--- src/rtl/core101_pkg.sv ---
// Shared constants and types for the core101 issue stage.
// Optional build macro CORE101_SB_BYPASS_EN is consumed by issue_scoreboard.
package core101_pkg;

    localparam int unsigned NREGS = 32;
    localparam int unsigned REG_W = 5;

    typedef logic [REG_W-1:0] reg_idx_t;

    localparam logic [2:0] SEL_ALU = 3'b001;
    localparam logic [2:0] SEL_LSU = 3'b010;
    localparam logic [2:0] SEL_VEC = 3'b100;

    typedef enum logic [1:0] {
        StEmpty,
        StHazard,
        StIssue
    } issue_state_e;

    function automatic logic sel_is_legal(input logic [2:0] sel);
        return (sel == SEL_ALU) || (sel == SEL_LSU) || (sel == SEL_VEC);
    endfunction

endpackage

--- src/rtl/issue_scoreboard.sv ---
// Register pending-write scoreboard: one set port, three clear ports, three lookups.
// With CORE101_SB_BYPASS_EN defined, same-cycle clears are visible to the lookups.
module issue_scoreboard #(
    parameter int unsigned NREGS = 32
) (
    input  logic                  clk_i,
    input  logic                  rst_ni,
    input  logic                  set_en_i,
    input  core101_pkg::reg_idx_t set_idx_i,
    input  logic                  clr0_en_i,
    input  core101_pkg::reg_idx_t clr0_idx_i,
    input  logic                  clr1_en_i,
    input  core101_pkg::reg_idx_t clr1_idx_i,
    input  logic                  clr2_en_i,
    input  core101_pkg::reg_idx_t clr2_idx_i,
    input  core101_pkg::reg_idx_t rs1_idx_i,
    input  core101_pkg::reg_idx_t rs2_idx_i,
    input  core101_pkg::reg_idx_t rd_idx_i,
    output logic                  rs1_busy_o,
    output logic                  rs2_busy_o,
    output logic                  rd_busy_o
);

    localparam int unsigned IdxSpan = 2 ** core101_pkg::REG_W;

    logic [NREGS-1:0]   pending_q;
    logic [NREGS-1:0]   pending_d;
    logic [NREGS-1:0]   clr_vec;
    logic [NREGS-1:0]   set_vec;
    logic [IdxSpan-1:0] busy_vec;

    always_comb begin
        clr_vec   = '0;
        set_vec   = '0;
        pending_d = '0;
        busy_vec  = '0;
        // Entry 0 stays zero: x0 is never tracked.
        for (int i = 1; i < int'(NREGS); i++) begin
            clr_vec[i] = (clr0_en_i && clr0_idx_i == core101_pkg::reg_idx_t'(i)) ||
                         (clr1_en_i && clr1_idx_i == core101_pkg::reg_idx_t'(i)) ||
                         (clr2_en_i && clr2_idx_i == core101_pkg::reg_idx_t'(i));
            set_vec[i] = set_en_i && (set_idx_i == core101_pkg::reg_idx_t'(i));
            // Set dominates a coincident clear.
            pending_d[i] = set_vec[i] | (pending_q[i] & ~clr_vec[i]);
`ifdef CORE101_SB_BYPASS_EN
            busy_vec[i] = pending_q[i] & ~clr_vec[i];
`else
            busy_vec[i] = pending_q[i];
`endif
        end
    end

    assign rs1_busy_o = busy_vec[rs1_idx_i];
    assign rs2_busy_o = busy_vec[rs2_idx_i];
    assign rd_busy_o  = busy_vec[rd_idx_i];

    always_ff @(posedge clk_i or negedge rst_ni) begin
        if (!rst_ni) begin
            pending_q <= '0;
        end else begin
            pending_q <= pending_d;
        end
    end

endmodule

--- src/rtl/issue_unit.sv ---
// Single-entry in-order issue stage with scoreboard hazard check and per-unit handshake.
// Build option CORE101_SB_BYPASS_EN lets done strobes clear hazards in the same cycle.
module issue_unit #(
    parameter int unsigned NREGS = core101_pkg::NREGS
) (
    input  logic       clock_in,
    input  logic       reset_in,
    input  logic       dec_valid_in,
    output logic       dec_ready_out,
    input  logic [2:0] exec_unit_sel_in,
    input  logic [3:0] exec_unit_uop_in,
    input  logic [4:0] rs1_in,
    input  logic [4:0] rs2_in,
    input  logic [4:0] rd_in,
    output logic       alu_valid_out,
    output logic       lsu_valid_out,
    output logic       vec_valid_out,
    input  logic       alu_ready_in,
    input  logic       lsu_ready_in,
    input  logic       vec_ready_in,
    output logic [3:0] issue_uop_out,
    output logic [4:0] issue_rd_out,
    input  logic       alu_done_in,
    input  logic       lsu_done_in,
    input  logic       vec_done_in,
    input  logic [4:0] alu_done_rd_in,
    input  logic [4:0] lsu_done_rd_in,
    input  logic [4:0] vec_done_rd_in,
    input  logic       flush_in,
    output logic       illegal_sel_out
);

    import core101_pkg::*;

    issue_state_e state_q, state_d;
    logic [2:0]   sel_q, sel_d;
    logic [3:0]   uop_q, uop_d;
    reg_idx_t     rd_q, rd_d;
    reg_idx_t     rs1_q, rs1_d;
    reg_idx_t     rs2_q, rs2_d;
    logic         illegal_q, illegal_d;

    reg_idx_t     lk_rs1, lk_rs2, lk_rd;
    logic         rs1_busy, rs2_busy, rd_busy;
    logic         hazard;
    logic         accept;
    logic         sb_set;

    // In EMPTY the incoming instruction is checked; otherwise the held one.
    assign lk_rs1 = (state_q == StEmpty) ? rs1_in : rs1_q;
    assign lk_rs2 = (state_q == StEmpty) ? rs2_in : rs2_q;
    assign lk_rd  = (state_q == StEmpty) ? rd_in  : rd_q;
    assign hazard = rs1_busy | rs2_busy | rd_busy;

    assign accept = (state_q == StIssue) &&
                    |(sel_q & {vec_ready_in, lsu_ready_in, alu_ready_in});

    issue_scoreboard #(
        .NREGS (NREGS)
    ) u_scoreboard (
        .clk_i      (clock_in),
        .rst_ni     (reset_in),
        .set_en_i   (sb_set),
        .set_idx_i  (rd_q),
        .clr0_en_i  (alu_done_in),
        .clr0_idx_i (alu_done_rd_in),
        .clr1_en_i  (lsu_done_in),
        .clr1_idx_i (lsu_done_rd_in),
        .clr2_en_i  (vec_done_in),
        .clr2_idx_i (vec_done_rd_in),
        .rs1_idx_i  (lk_rs1),
        .rs2_idx_i  (lk_rs2),
        .rd_idx_i   (lk_rd),
        .rs1_busy_o (rs1_busy),
        .rs2_busy_o (rs2_busy),
        .rd_busy_o  (rd_busy)
    );

    always_comb begin
        state_d   = state_q;
        sel_d     = sel_q;
        uop_d     = uop_q;
        rd_d      = rd_q;
        rs1_d     = rs1_q;
        rs2_d     = rs2_q;
        illegal_d = 1'b0;
        sb_set    = 1'b0;
        unique case (state_q)
            StEmpty: begin
                // A coincident flush discards the incoming instruction.
                if (dec_valid_in && !flush_in) begin
                    if (sel_is_legal(exec_unit_sel_in)) begin
                        sel_d   = exec_unit_sel_in;
                        uop_d   = exec_unit_uop_in;
                        rd_d    = rd_in;
                        rs1_d   = rs1_in;
                        rs2_d   = rs2_in;
                        state_d = hazard ? StHazard : StIssue;
                    end else begin
                        illegal_d = 1'b1;
                    end
                end
            end
            StHazard: begin
                if (flush_in) begin
                    state_d = StEmpty;
                end else if (!hazard) begin
                    state_d = StIssue;
                end
            end
            StIssue: begin
                // Accept beats flush: the destination still becomes pending.
                if (accept) begin
                    sb_set  = 1'b1;
                    state_d = StEmpty;
                end else if (flush_in) begin
                    state_d = StEmpty;
                end
            end
            default: state_d = StEmpty;
        endcase
    end

    always_ff @(posedge clock_in or negedge reset_in) begin
        if (!reset_in) begin
            state_q   <= StEmpty;
            sel_q     <= '0;
            uop_q     <= '0;
            rd_q      <= '0;
            rs1_q     <= '0;
            rs2_q     <= '0;
            illegal_q <= 1'b0;
        end else begin
            state_q   <= state_d;
            sel_q     <= sel_d;
            uop_q     <= uop_d;
            rd_q      <= rd_d;
            rs1_q     <= rs1_d;
            rs2_q     <= rs2_d;
            illegal_q <= illegal_d;
        end
    end

    assign dec_ready_out   = (state_q == StEmpty);
    assign alu_valid_out   = (state_q == StIssue) & sel_q[0];
    assign lsu_valid_out   = (state_q == StIssue) & sel_q[1];
    assign vec_valid_out   = (state_q == StIssue) & sel_q[2];
    assign issue_uop_out   = uop_q;
    assign issue_rd_out    = rd_q;
    assign illegal_sel_out = illegal_q;

endmodule
--- config.mk ---
export PLATFORM = asap7
export DESIGN_NAME = issue_unit
export DESIGN_NICKNAME = d
export VERILOG_FILES = /design/src/rtl/core101_pkg.sv /design/src/rtl/issue_scoreboard.sv /design/src/rtl/issue_unit.sv
export SDC_FILE = /design/constraint.sdc
export NUM_CORES = 1
export LEC_CHECK = 0
export ABC_AREA = 1
export BUFFER_PORTS_ARGS = -buffer_cell BUFx2_ASAP7_75t_R
export CORE_UTILIZATION = 45
export CORNER = BC
export DETAILED_ROUTE_END_ITERATION = 10
export PLACE_DENSITY = 0.65
export SYNTH_ARGS = -nofsm -noshare
export SYNTH_HDL_FRONTEND = slang
export SYNTH_SLANG_ARGS = --single-unit
--- constraint.sdc ---
# times in ps, capacitances in fF
create_clock -name clock_in -period 505 [get_ports clock_in]
set_clock_uncertainty 20 [all_clocks]
set_input_delay 101 -clock clock_in [delete_from_list [all_inputs] [get_ports clock_in]]
set_output_delay 101 -clock clock_in [all_outputs]
set_load 3 [all_outputs]
# After elaboration in Yosys (flattened, before gate mapping)
# Cells that the tools add are included.
op_classes:
  magnitude_cmp: 3
  n_eq_ne: 133
  n_mux: 22
  bitwise_logic: 99
  reduce_logical: 195
op_table:
  columns: ["cell", "count"]
  rows:
  - ["$eq 5x5->1 const B", 64]
  - ["$eq 5x4->1 const B", 32]
  - ["$logic_and 1x1->1", 126]
  - ["$eq 5x3->1 const B", 16]
  - ["$logic_or 1x1->1", 64]
  - ["$eq 5x2->1 const B", 8]
  - ["$and 1x1->1", 34]
  - ["$or 1x1->1", 33]
  - ["$not 1->1", 31]
  - ["$eq 5x1->1 const B", 4]
  - ["$lt 5x6->1 const B", 3]
  - ["$bmux 1 s5", 3]
  - ["$mux 5", 3]
  - ["$mux 2", 7]
  - ["$mux 1", 8]
  - ["$ne 3x3->1 const B", 2]
  - ["$pmux 2 s3", 1]
  - ["$ne 2x1->1 const B", 2]
  - ["$reduce_and 4->1", 1]
  - ["$and 3x3->3", 1]
  - ["$eq 3x1->1 const B", 1]
  - ["$eq 3x2->1 const B", 1]
  - ["$eq 3x3->1 const B", 1]
  - ["$reduce_and 3->1", 1]
  - ["5 further kinds", 5]
totals:
  register_bits: 56
  inputBits: 47
  elab_cells: 460

# Depth between registers and ports, before layout
# Gate-level depths: netlist of run 1.
logic_depth:
  word_depth: 10
  depth_mapped: 14
  mapped_depth_nobuf: 12

# Modules after synthesis
# Synthesis of run 1 repeated with hierarchy kept, for this count alone.
hier_totals:
  cells_unflattened: 726
  hier_area_um2: 87.990
modules_own_cells:
  columns: ["mod", "instances", "cells_each", "area_per_inst_um2", "seq_area_each_um2"]
  rows:
  - ["issue_scoreboard", 1, 533, 60.055, 11.751]
  - ["issue_unit", 1, 193, 27.935, 9.477]

# Worst setup path before layout of run 1
# OpenSTA, ideal clock, no wires.
synth_path:
  path_type: "in2reg"
  start: "in rd_in[0]"
  end: "reg state_q[1]"
  t_arrival_ps: 245.8
  required_ps: 469.9
  path_slack_ps: 224.2
  cell_stages: 12
  n_path_buf: 1
  cell_sequence: "INVx1 NOR2x2 BUFx3 OAI21x1 AOI21x1 OAI21x1 AOI21x1 OAI21x1 NAND2x1 NOR2x1 NAND2x1 OAI21x1"
synth_via:
  elab_chain_cells: 8
  elab_cells_between_ends: 10
synth_lines:
  columns: ["item", "line", "rtl"]
  rows:
  - ["start: declaration", "issue_unit.sv:14", "input logic [4:0] rd_in,"]
  - ["$mux 5 (*)", "issue_unit.sv:52", "assign lk_rd = (state_q == StEmpty) ? rd_in : rd_q;"]
  - ["$bmux 1 s5 (*)", "issue_scoreboard.sv:55", "assign rd_busy_o = busy_vec[rd_idx_i];"]
  - ["$mux 1 (not written as such) (*)", "issue_scoreboard.sv:55", null]
  - ["$or 1x1->1 (*)", "issue_unit.sv:53", "assign hazard = rs1_busy | rs2_busy | rd_busy;"]
  - ["$mux 2", "issue_unit.sv:98", "state_d = hazard ? StHazard : StIssue;"]
  - ["$mux 2", "issue_unit.sv:92", "if (sel_is_legal(exec_unit_sel_in)) begin"]
  - ["$mux 2", "issue_unit.sv:91", "if (dec_valid_in && !flush_in) begin"]
  - ["$pmux 2 s3", "issue_unit.sv:88", "unique case (state_q)"]
  - ["end signal: assignment", "issue_unit.sv:126", "state_q <= StEmpty;"]
  - ["end signal: assignment", "issue_unit.sv:134", "state_q <= state_d;"]
  - ["end: declaration", "issue_unit.sv:35", "issue_state_e state_q, state_d;"]
# Mark *: on every way between the ends. The rest lies on a longest branch, timed or not. The select of a mux whose other input is x is not followed.
# A chain may end at the register's enable or synchronous reset.

# Worst setup path after layout of run 1
layout_path:
  start: "reg state_q[1]"
  end: "reg rs2_q[4]"
layout_via:
  elab_chain_cells: 2
layout_lines:
  columns: ["item", "line", "rtl"]
  rows:
  - ["$logic_not 2->1", "issue_unit.sv:88", null]
  - ["$reduce_and 3->1 (no source line)", null, null]
  - ["end signal: assignment", "issue_unit.sv:139", "rs2_q <= rs2_d;"]
  - ["end: declaration", "issue_unit.sv:40", "reg_idx_t rs2_q, rs2_d;"]
# No other way between the ends.

==> summary.txt, run 1 <==
Worst vdd rail ir drop = 3650 uV
Gr ovfl total = 0
Tcrit/Tclk final = 68.7%
Flop and latch count out of synthesis = 56
Gr usage total = 10.4%
Synth cell types = 33
Hold Path Class = register to register
PortBufs = 60
Register area share after synthesis = 26.3%
Cts hold-fix bufs = 0
Pre-CTS setup slack = 147 ps
Final setup viols = 0
Main synth FF type = DFFASRHQNx1
Synth warn = 1
Total DRC errors in the routed layout = 0
PostCTS Resize Cnt = 0
Fmax = 2.88 GHz
Detail Placement HPWL = 1650 um
CTS Buf Count = 5
Setup TNS = 0 ps
M4 Usage GRT = 2.18%
Initial Util = 45.8%
Share of the synthesized area in the top cell type = 26.3%
Most common cell in the netlist = OAI21x1
Antenna cells = 0
Setup crit start = state_q[1]
Status = complete, no violations
CP Data Arrival Time = 366 ps
Power Dens Cells = 12600 mW/mm^2
GR Util M2 = 24.0%
DR vias/cell = 7.92
Worst-path cell chain = NAND2x2 -> INVx3 -> AND3x1 -> NAND2x1 -> OA21x2
Largest net degree at the start of global routing = 57
Slew margin rel. = 30.5%
Clock sinks = 56
Die ar. = 237 sq um
Nets = 807
Layout cell share with drive strength beyond 1 = 16.4%
Crit end category = register
Critical path type = register to register
Endpoints failing hold = 0
Root Driver = BUFx4
Measured slew at the worst slew-check pin = 223 ps
Reg-to-reg startpoint = state_q[1]
Total Wirelength = 2080 um
GRT Max-Usage Layer = M2
Leakage = 44.6 nW
Tmin final = 347 ps
Async SR Flop Fraction = 100%
Worst setup margin = 158 ps
Hold Crit Start = issue_uop_out[1]
Die Width = 15.4 um
Buf/Inv on CP = 1
Critical Path RT = 524 ps
Layout area overhead = 9.15%
Vias = 6802
Count of non-filler cells in the finished layout = 859
Routability cong. = 0.598
CP max stage cell = NAND2x1
Crit-path leading delay family = simple AND/OR/NAND/NOR gates
WL per Instance = 2.42 um
Crit path max fanout = 33
Post-Synthesis Cell Area = 80.8 sq um
Area contributors post-synth = DFFASRHQNx1, OAI21x1, AOI21x1, AND3x1, NOR2x1
Dominant cell type by area after synthesis = DFFASRHQNx1
Setup Fix Bufs, Post-CTS = 0
Syn_area_per_cell = 0.120 sq um
R2R Setup Slk = 158 ps
Die H = 15.4 um
First-pass GRT wire length = 3180 um
Initial detailed-routing violation count = 194
Area of the core region = 176 sq um
Htree depth = 2
Num ports = 61
Vias in the first global route = 6050
RSZ-0062 raised after global routing = no
CTS clk-pin slew, worst paths = 28 ps
Max Slew Vio Count = 0
Placed Cells incl. Taps = 850
Startpoint Class = register
Clock Tree Buf Depth = 2
M3 Resource Use GR = 21.3%
CTS tree = done
Post-route ant nets = 0
Worst skew pair latency = 49 ps
Crit-path max cell delay = 99 ps
1st-pass router iterations = 6
Site Rows = 49
Cells after Synth = 674
Max-Cap Viols = 0
Most frequent cells after synthesis = OAI21x1, INVx1, AOI21x1, AND3x1, DFFASRHQNx1
==> per-stage QoR <==
step	power [mW]	hold WS, ps	cell area, sq um	utilization (%)
detailed placement	1.01	27.7	86.8	49.2
CTS	1.10	29.3	87.8	49.8
global route	1.15	30.3	88.2	50.0
finish	1.11	29.5	88.2	50.0
floorplan	0.943	26.6	83.2	-
global placement	0.999	28.2	86.8	49.2
==> layout by cell type, fill, tap and decap left out, types with 28 or more instances in the layout <==
master	n
DFFASRHQNx1	56
AND3x1	63
TIEHIx1	56
NOR2x1	53
INVx1	86
BUFx2	60
AOI21x1	73
AND2x2	28
OAI21x1	102
AO21x1	35
==> cells by family (layout without fill, tap and decap cells) <==
| kind of cell | after synthesis | in the layout | share of synthesized area, % |
|---|---|---|---|
| AOI/OAI and AO/OA | 260 | 260 | 36.9 |
| and+or+nand+nor | 225 | 225 | 26.8 |
| buffers and inverters | 132 | 164 | 10.0 |
| DFF | 56 | 56 | 26.3 |
| other | 1 | 56 | 0.0542 |
==> final timing paths <==
check,end,depth (start not counted)
setup / recovery,rs2_q[4],5
hold / removal,issue_uop_out[1],2
setup reg to reg,rs2_q[4],5
hold reg to reg,issue_uop_out[1],2
max in group asynchronous,rs2_q[4],1
min in group asynchronous,u_scoreboard.pending_q[17],1
==> cell type report <==
| cell class | instances | area, sq um |
|---|---|---|
| multi-input combinational | 485 | 51.4 |
| fill | 965 | 88.3 |
| tap | 98 | 2.86 |
| sequential | 56 | 21.2 |
| timing repair buffer | 63 | 4.87 |
| clock inverter | 3 | 0.554 |
| tie | 56 | 2.45 |
| clock buffer | 5 | 0.510 |
| inverter | 93 | 4.27 |
==> sequential cells by signal, summed over array words and instances (netlist names) <==
register,cells
state_q,2
rs2_q,5
issue_uop_out,4
issue_rd_out,5
u_scoreboard.pending_q,31
rs1_q,5
illegal_sel_out,1
sel_q,3
==> metal layers <==
metal	up-vias	wire length, um
M3	500	1060
M6	0	0
M1	2509	-
M2	3729	749
M5	0	70
M4	64	197
M7	-	0
==> worst register-to-register path, stage delays in order, from the launching register on <==
cell and delay [ps]:
DFFASRHQNx1 52, NAND2x2 41, INVx3 31, AND3x1 43, NAND2x1 102, OA21x2 49
==> report_power, final <==
part           total [mW]  switching (mW)  internal [mW]
Clock              0.0939          0.0638         0.0301
Sequential          0.281          0.0565          0.224
Combinational       0.738           0.508          0.230
Total                1.11           0.628          0.485
Power figures use the tool's default switching activity.
==> run 2: changes to the inputs <==
==> constraint.sdc (replaced) <==
# times in ps, capacitances in fF
create_clock -name clock_in -period 360 [get_ports clock_in]
set_clock_uncertainty 20 [all_clocks]
set_input_delay 72 -clock clock_in [delete_from_list [all_inputs] [get_ports clock_in]]
set_output_delay 72 -clock clock_in [all_outputs]
set_load 3 [all_outputs]
==> summary.txt, run 2 (synthesis results as in run 1) <==
Slew margin rel. = 43.5%
Worst setup margin = 47.4 ps
Worst skew pair latency = 48 ps
Root Driver = BUFx4
Pre-CTS setup slack = 54.9 ps
Crit path max fanout = 23
Measured slew at the worst slew-check pin = 181 ps
Leakage = 44.7 nW
DR vias/cell = 7.96
Die Width = 15.4 um
GR Util M2 = 24.8%
Antenna cells = 0
Initial Util = 45.8%
Final Util = 50.1%
Nets = 813
Die H = 15.4 um
PortBufs = 60
CTS clk-pin slew, worst paths = 26 ps
Gr ovfl total = 0
Routability cong. = 0.639
CTS tree = done
Num ports = 61
M4 routed WL = 196 um
Crit end category = register
Final setup viols = 0
Detail Placement HPWL = 1700 um
Endpoints failing hold = 0
Layout area overhead = 9.50%
Cts hold-fix bufs = 0
Gr usage total = 10.5%
Power Dens Cells = 17600 mW/mm^2
Startpoint Class = register
Clock sinks = 56
Post-route ant nets = 0
Total DRC errors in the routed layout = 0
GRT Max-Usage Layer = M2
WL per Instance = 2.43 um
First-pass GRT wire length = 3220 um
Design Area, Final = 88.4 sq um
Die ar. = 237 sq um
Htree depth = 2
Tcrit/Tclk final = 86.8%
Area of the core region = 176 sq um
Layout cell share with drive strength beyond 1 = 17.1%
Largest net degree at the start of global routing = 46
Max Slew Vio Count = 0
Initial detailed-routing violation count = 302
M4 Usage GRT = 1.79%
Max reg flops = 31
Setup Fix Bufs, Post-CTS = 0
Register bank with the most flops = u_scoreboard.pending_q
RSZ-0062 raised after global routing = no
Critical Path RT = 379 ps
Hold Path Class = input pin to register
Critical path type = register to register
CTS Buf Count = 5
Fmax = 3.20 GHz
Area post-placement = 87.4 sq um
Tmin final = 313 ps
M3 Resource Use GR = 21.3%
Max-Cap Viols = 0
Vias = 6887
Commonest non-fill, non-tap cell in the layout = OAI21x1
CP Data Arrival Time = 331 ps
Status = complete, no violations
Site Rows = 49
Clock Tree Buf Depth = 2
Vias in the first global route = 5992
PostCTS Resize Cnt = 0
M2 wire length = 763 um
Worst vdd rail ir drop = 6220 uV
Setup TNS = 0 ps
Total Wirelength = 2100 um
1st-pass router iterations = 4
M3 WL = 1060 um
Most frequent cells in the layout = OAI21x1, INVx1, AOI21x1
## run 2: path summary, 6_finish.rpt
kind                                               to             start  slack, ps  depth (start not counted)
min reg2reg                          issue_uop_out[2]  issue_uop_out[2]         29                          2
max reg2reg                                  rs2_q[2]        state_q[1]         47                          7
min                                          rs1_q[3]         rs1_in[3]         16                          2
max                                          rs2_q[2]        state_q[1]         47                          7
max in group asynchronous  u_scoreboard.pending_q[23]          reset_in        236                          2
min in group asynchronous   u_scoreboard.pending_q[2]          reset_in         23                          1
## run 2: final cells by class
class                           instances  area (sq um)
Clock buffer                            5         0.510
Clock inverter                          3         0.539
Multi-Input combinational cell        485          51.4
Tap cell                               98          2.86
Timing Repair Buffer                   69          5.16
Fill cell                             948          88.0
Tie cell                               56          2.45
Inverter                               93          4.27
Sequential cell                        56          21.2
## run 2: metal layers
| layer | up-vias | share of wire (%) |
|---|---|---|
| M6 | 2 | 0 |
| M3 | 518 | 50 |
| M4 | 75 | 9.3 |
| M1 | 2521 | - |
| M2 | 3769 | 36 |
| M5 | 2 | 3.8 |
| M7 | - | 0.19 |
## run 2: critical path, stage by stage, from the launching register on
cell         delay [ps]
DFFASRHQNx1          42
BUFx3                34
NAND2x2              21
INVx3                19
AND3x1               40
NAND2x1              48
BUFx3                39
OA21x2               24
## run 2: power breakdown
part           internal (mW)  switching (mW)  leakage, nW  total [mW]
logic                  0.321           0.715         38.0        1.04
registers              0.315          0.0775         6.09       0.392
clock network         0.0417          0.0883        0.643       0.130
total                  0.677           0.881         44.7        1.56
## run 2: stage by stage
| step | total power [mW] | hold slack (ps) | cells |
|---|---|---|---|
| floorplan | 1.32 | 26.6 | 729 |
| global placement | 1.41 | 28.0 | 857 |
| detailed placement | 1.42 | 28.3 | 857 |
| CTS | 1.55 | 15.9 | 865 |
| global route | 1.61 | 14.8 | 865 |
| finish | 1.56 | 16.4 | 865 |
==> run 3: changes to the inputs <==
--- a/config.mk
+++ b/config.mk
@@ -6,7 +6,9 @@
 export NUM_CORES = 1
 export LEC_CHECK = 0
 export ABC_AREA = 1
+export ABC_CLOCK_PERIOD_IN_PS = 360
 export BUFFER_PORTS_ARGS = -buffer_cell BUFx2_ASAP7_75t_R
+export CORE_ASPECT_RATIO = 1.5
 export CORE_UTILIZATION = 45
 export CORNER = BC
 export DETAILED_ROUTE_END_ITERATION = 10
==> summary.txt, run 3 (synthesis results as in run 1) <==
Leakage = 44.9 nW
Area of the core region = 177 sq um
Site Rows = 60
Die Width = 12.9 um
Final setup viols = 0
1st-pass router iterations = 4
WL per Instance = 2.43 um
Commonest non-fill, non-tap cell in the layout = OAI21x1
Worst skew pair latency = 47 ps
Count of non-filler cells in the finished layout = 887
Detail Placement HPWL = 1780 um
Measured slew at the worst slew-check pin = 160 ps
Max reg flops = 31
Fill cell count = 993
Max Slew Vio Count = 0
Total Wirelength = 2160 um
Status = complete, no violations
Hold Path Class = input pin to register
Area of the multi-input gates = 51.4 sq um
Crit end category = register
M2 wire length = 688 um
Antenna cells = 0
Tcrit/Tclk final = 89.0%
Slew margin rel. = 50.0%
Vias = 6743
Worst setup margin = 39.5 ps
CP Data Arrival Time = 337 ps
Power Dens Cells = 17600 mW/mm^2
Setup Fix Bufs, Post-CTS = 0
Placed Cells incl. Taps = 879
Nets = 813
Setup TNS = 0 ps
Register bank with the most flops = u_scoreboard.pending_q
Endpoints failing hold = 0
First-pass GRT wire length = 3290 um
Htree depth = 2
PortBufs = 60
Die H = 18.4 um
DR vias/cell = 7.60
CTS tree = done
Clock sinks = 56
Routability cong. = 0.616
M3 WL = 1210 um
Final Util = 50.3%
Layout cell share with drive strength beyond 1 = 17.1%
Area post-placement = 88.1 sq um
CTS clk-pin slew, worst paths = 26 ps
Gr usage total = 10.9%
Post-route ant nets = 0
PostCTS Resize Cnt = 0
Cts hold-fix bufs = 0
Seq. cell area = 21.2 sq um
Crit path max fanout = 26
Worst vdd rail ir drop = 8450 uV
Fmax = 3.12 GHz
Critical path type = register to register
RSZ-0062 raised after global routing = no
Pre-CTS setup slack = 51.6 ps
Design Area, Final = 88.9 sq um
Layout area overhead = 10.1%
CTS Buf Count = 5
Initial Util = 45.7%
Most frequent cells in the layout = OAI21x1, INVx1, AOI21x1
Initial detailed-routing violation count = 139
Startpoint Class = register
Max-Cap Viols = 0
Tmin final = 320 ps
Root Driver = BUFx4
Critical Path RT = 376 ps
Gr ovfl total = 0
Largest net degree at the start of global routing = 47
R2R Setup Slk = 40 ps
Die ar. = 238 sq um
M4 routed WL = 151 um
Num ports = 61
Vias in the first global route = 6206
Clock Tree Buf Depth = 2
Total DRC errors in the routed layout = 0
run 3: cell count changes in the layout (fill, tap and decap cells not counted), sizes merged:
cell	previous run	this run
BUF	74	75
CKINVDC	1	0
run 3: metal layers:
| metal | track usage (%) | part of all wire, % | vias to the layer above |
|---|---|---|---|
| M1 | - | - | 2521 |
| M2 | 21.6 | 32 | 3694 |
| M3 | 25.4 | 56 | 442 |
| M4 | 1.51 | 7.0 | 86 |
| M5 | 3.95 | 5.0 | 0 |
| M6 | 0 | 0 | 0 |
| M7 | 0 | 0 | - |
run 3: final cells by class:
class                           instances  area share, %
Clock buffer                            6          0.770
Clock inverter                          2          0.197
Inverter                               93           4.80
Multi-Input combinational cell        485           57.8
Sequential cell                        56           23.9
Tap cell                              120           3.93
Tie cell                               56           2.75
Timing Repair Buffer                   69           5.87
run 3: worst paths after layout:
check / from / end / depth (start not counted)
min in group asynchronous: reset_in / illegal_sel_out / 1
worst min-delay path: rs1_in[2] / rs1_q[2] / 2
max in group asynchronous: reset_in / issue_rd_out[1] / 2
worst max register to register: state_q[0] / state_q[1] / 12
worst max-delay path: state_q[0] / state_q[1] / 12
worst min register to register: issue_uop_out[2] / issue_uop_out[2] / 2
run 3: stage by stage:
step	power, mW	hold WS [ps]
2_1_floorplan	1.32	26.6
3_3_place_gp	1.42	27.8
3_5_place_dp	1.43	27.6
4_1_cts	1.56	18.1
5_1_grt	1.61	16.8
6_report	1.57	18.6
run 3: where the power goes:
part | leakage, nW | internal (mW) | switching [mW]
clock network | 0.663 | 0.0502 | 0.0809
logic | 38.1 | 0.322 | 0.716
registers | 6.09 | 0.314 | 0.0819
total | 44.9 | 0.687 | 0.878
run 3: critical path, cell delays in order, from the launching register on:
cell	delay [ps]
DFFASRHQNx1	64
BUFx3	34
AOI21x1	24
INVx2	13
NAND2x2	41
NOR2x1	19
OAI21x1	17
AOI21x1	12
OAI21x1	11
NAND2x1	9
AOI21x1	13
NAND2x1	9
OAI21x1	9
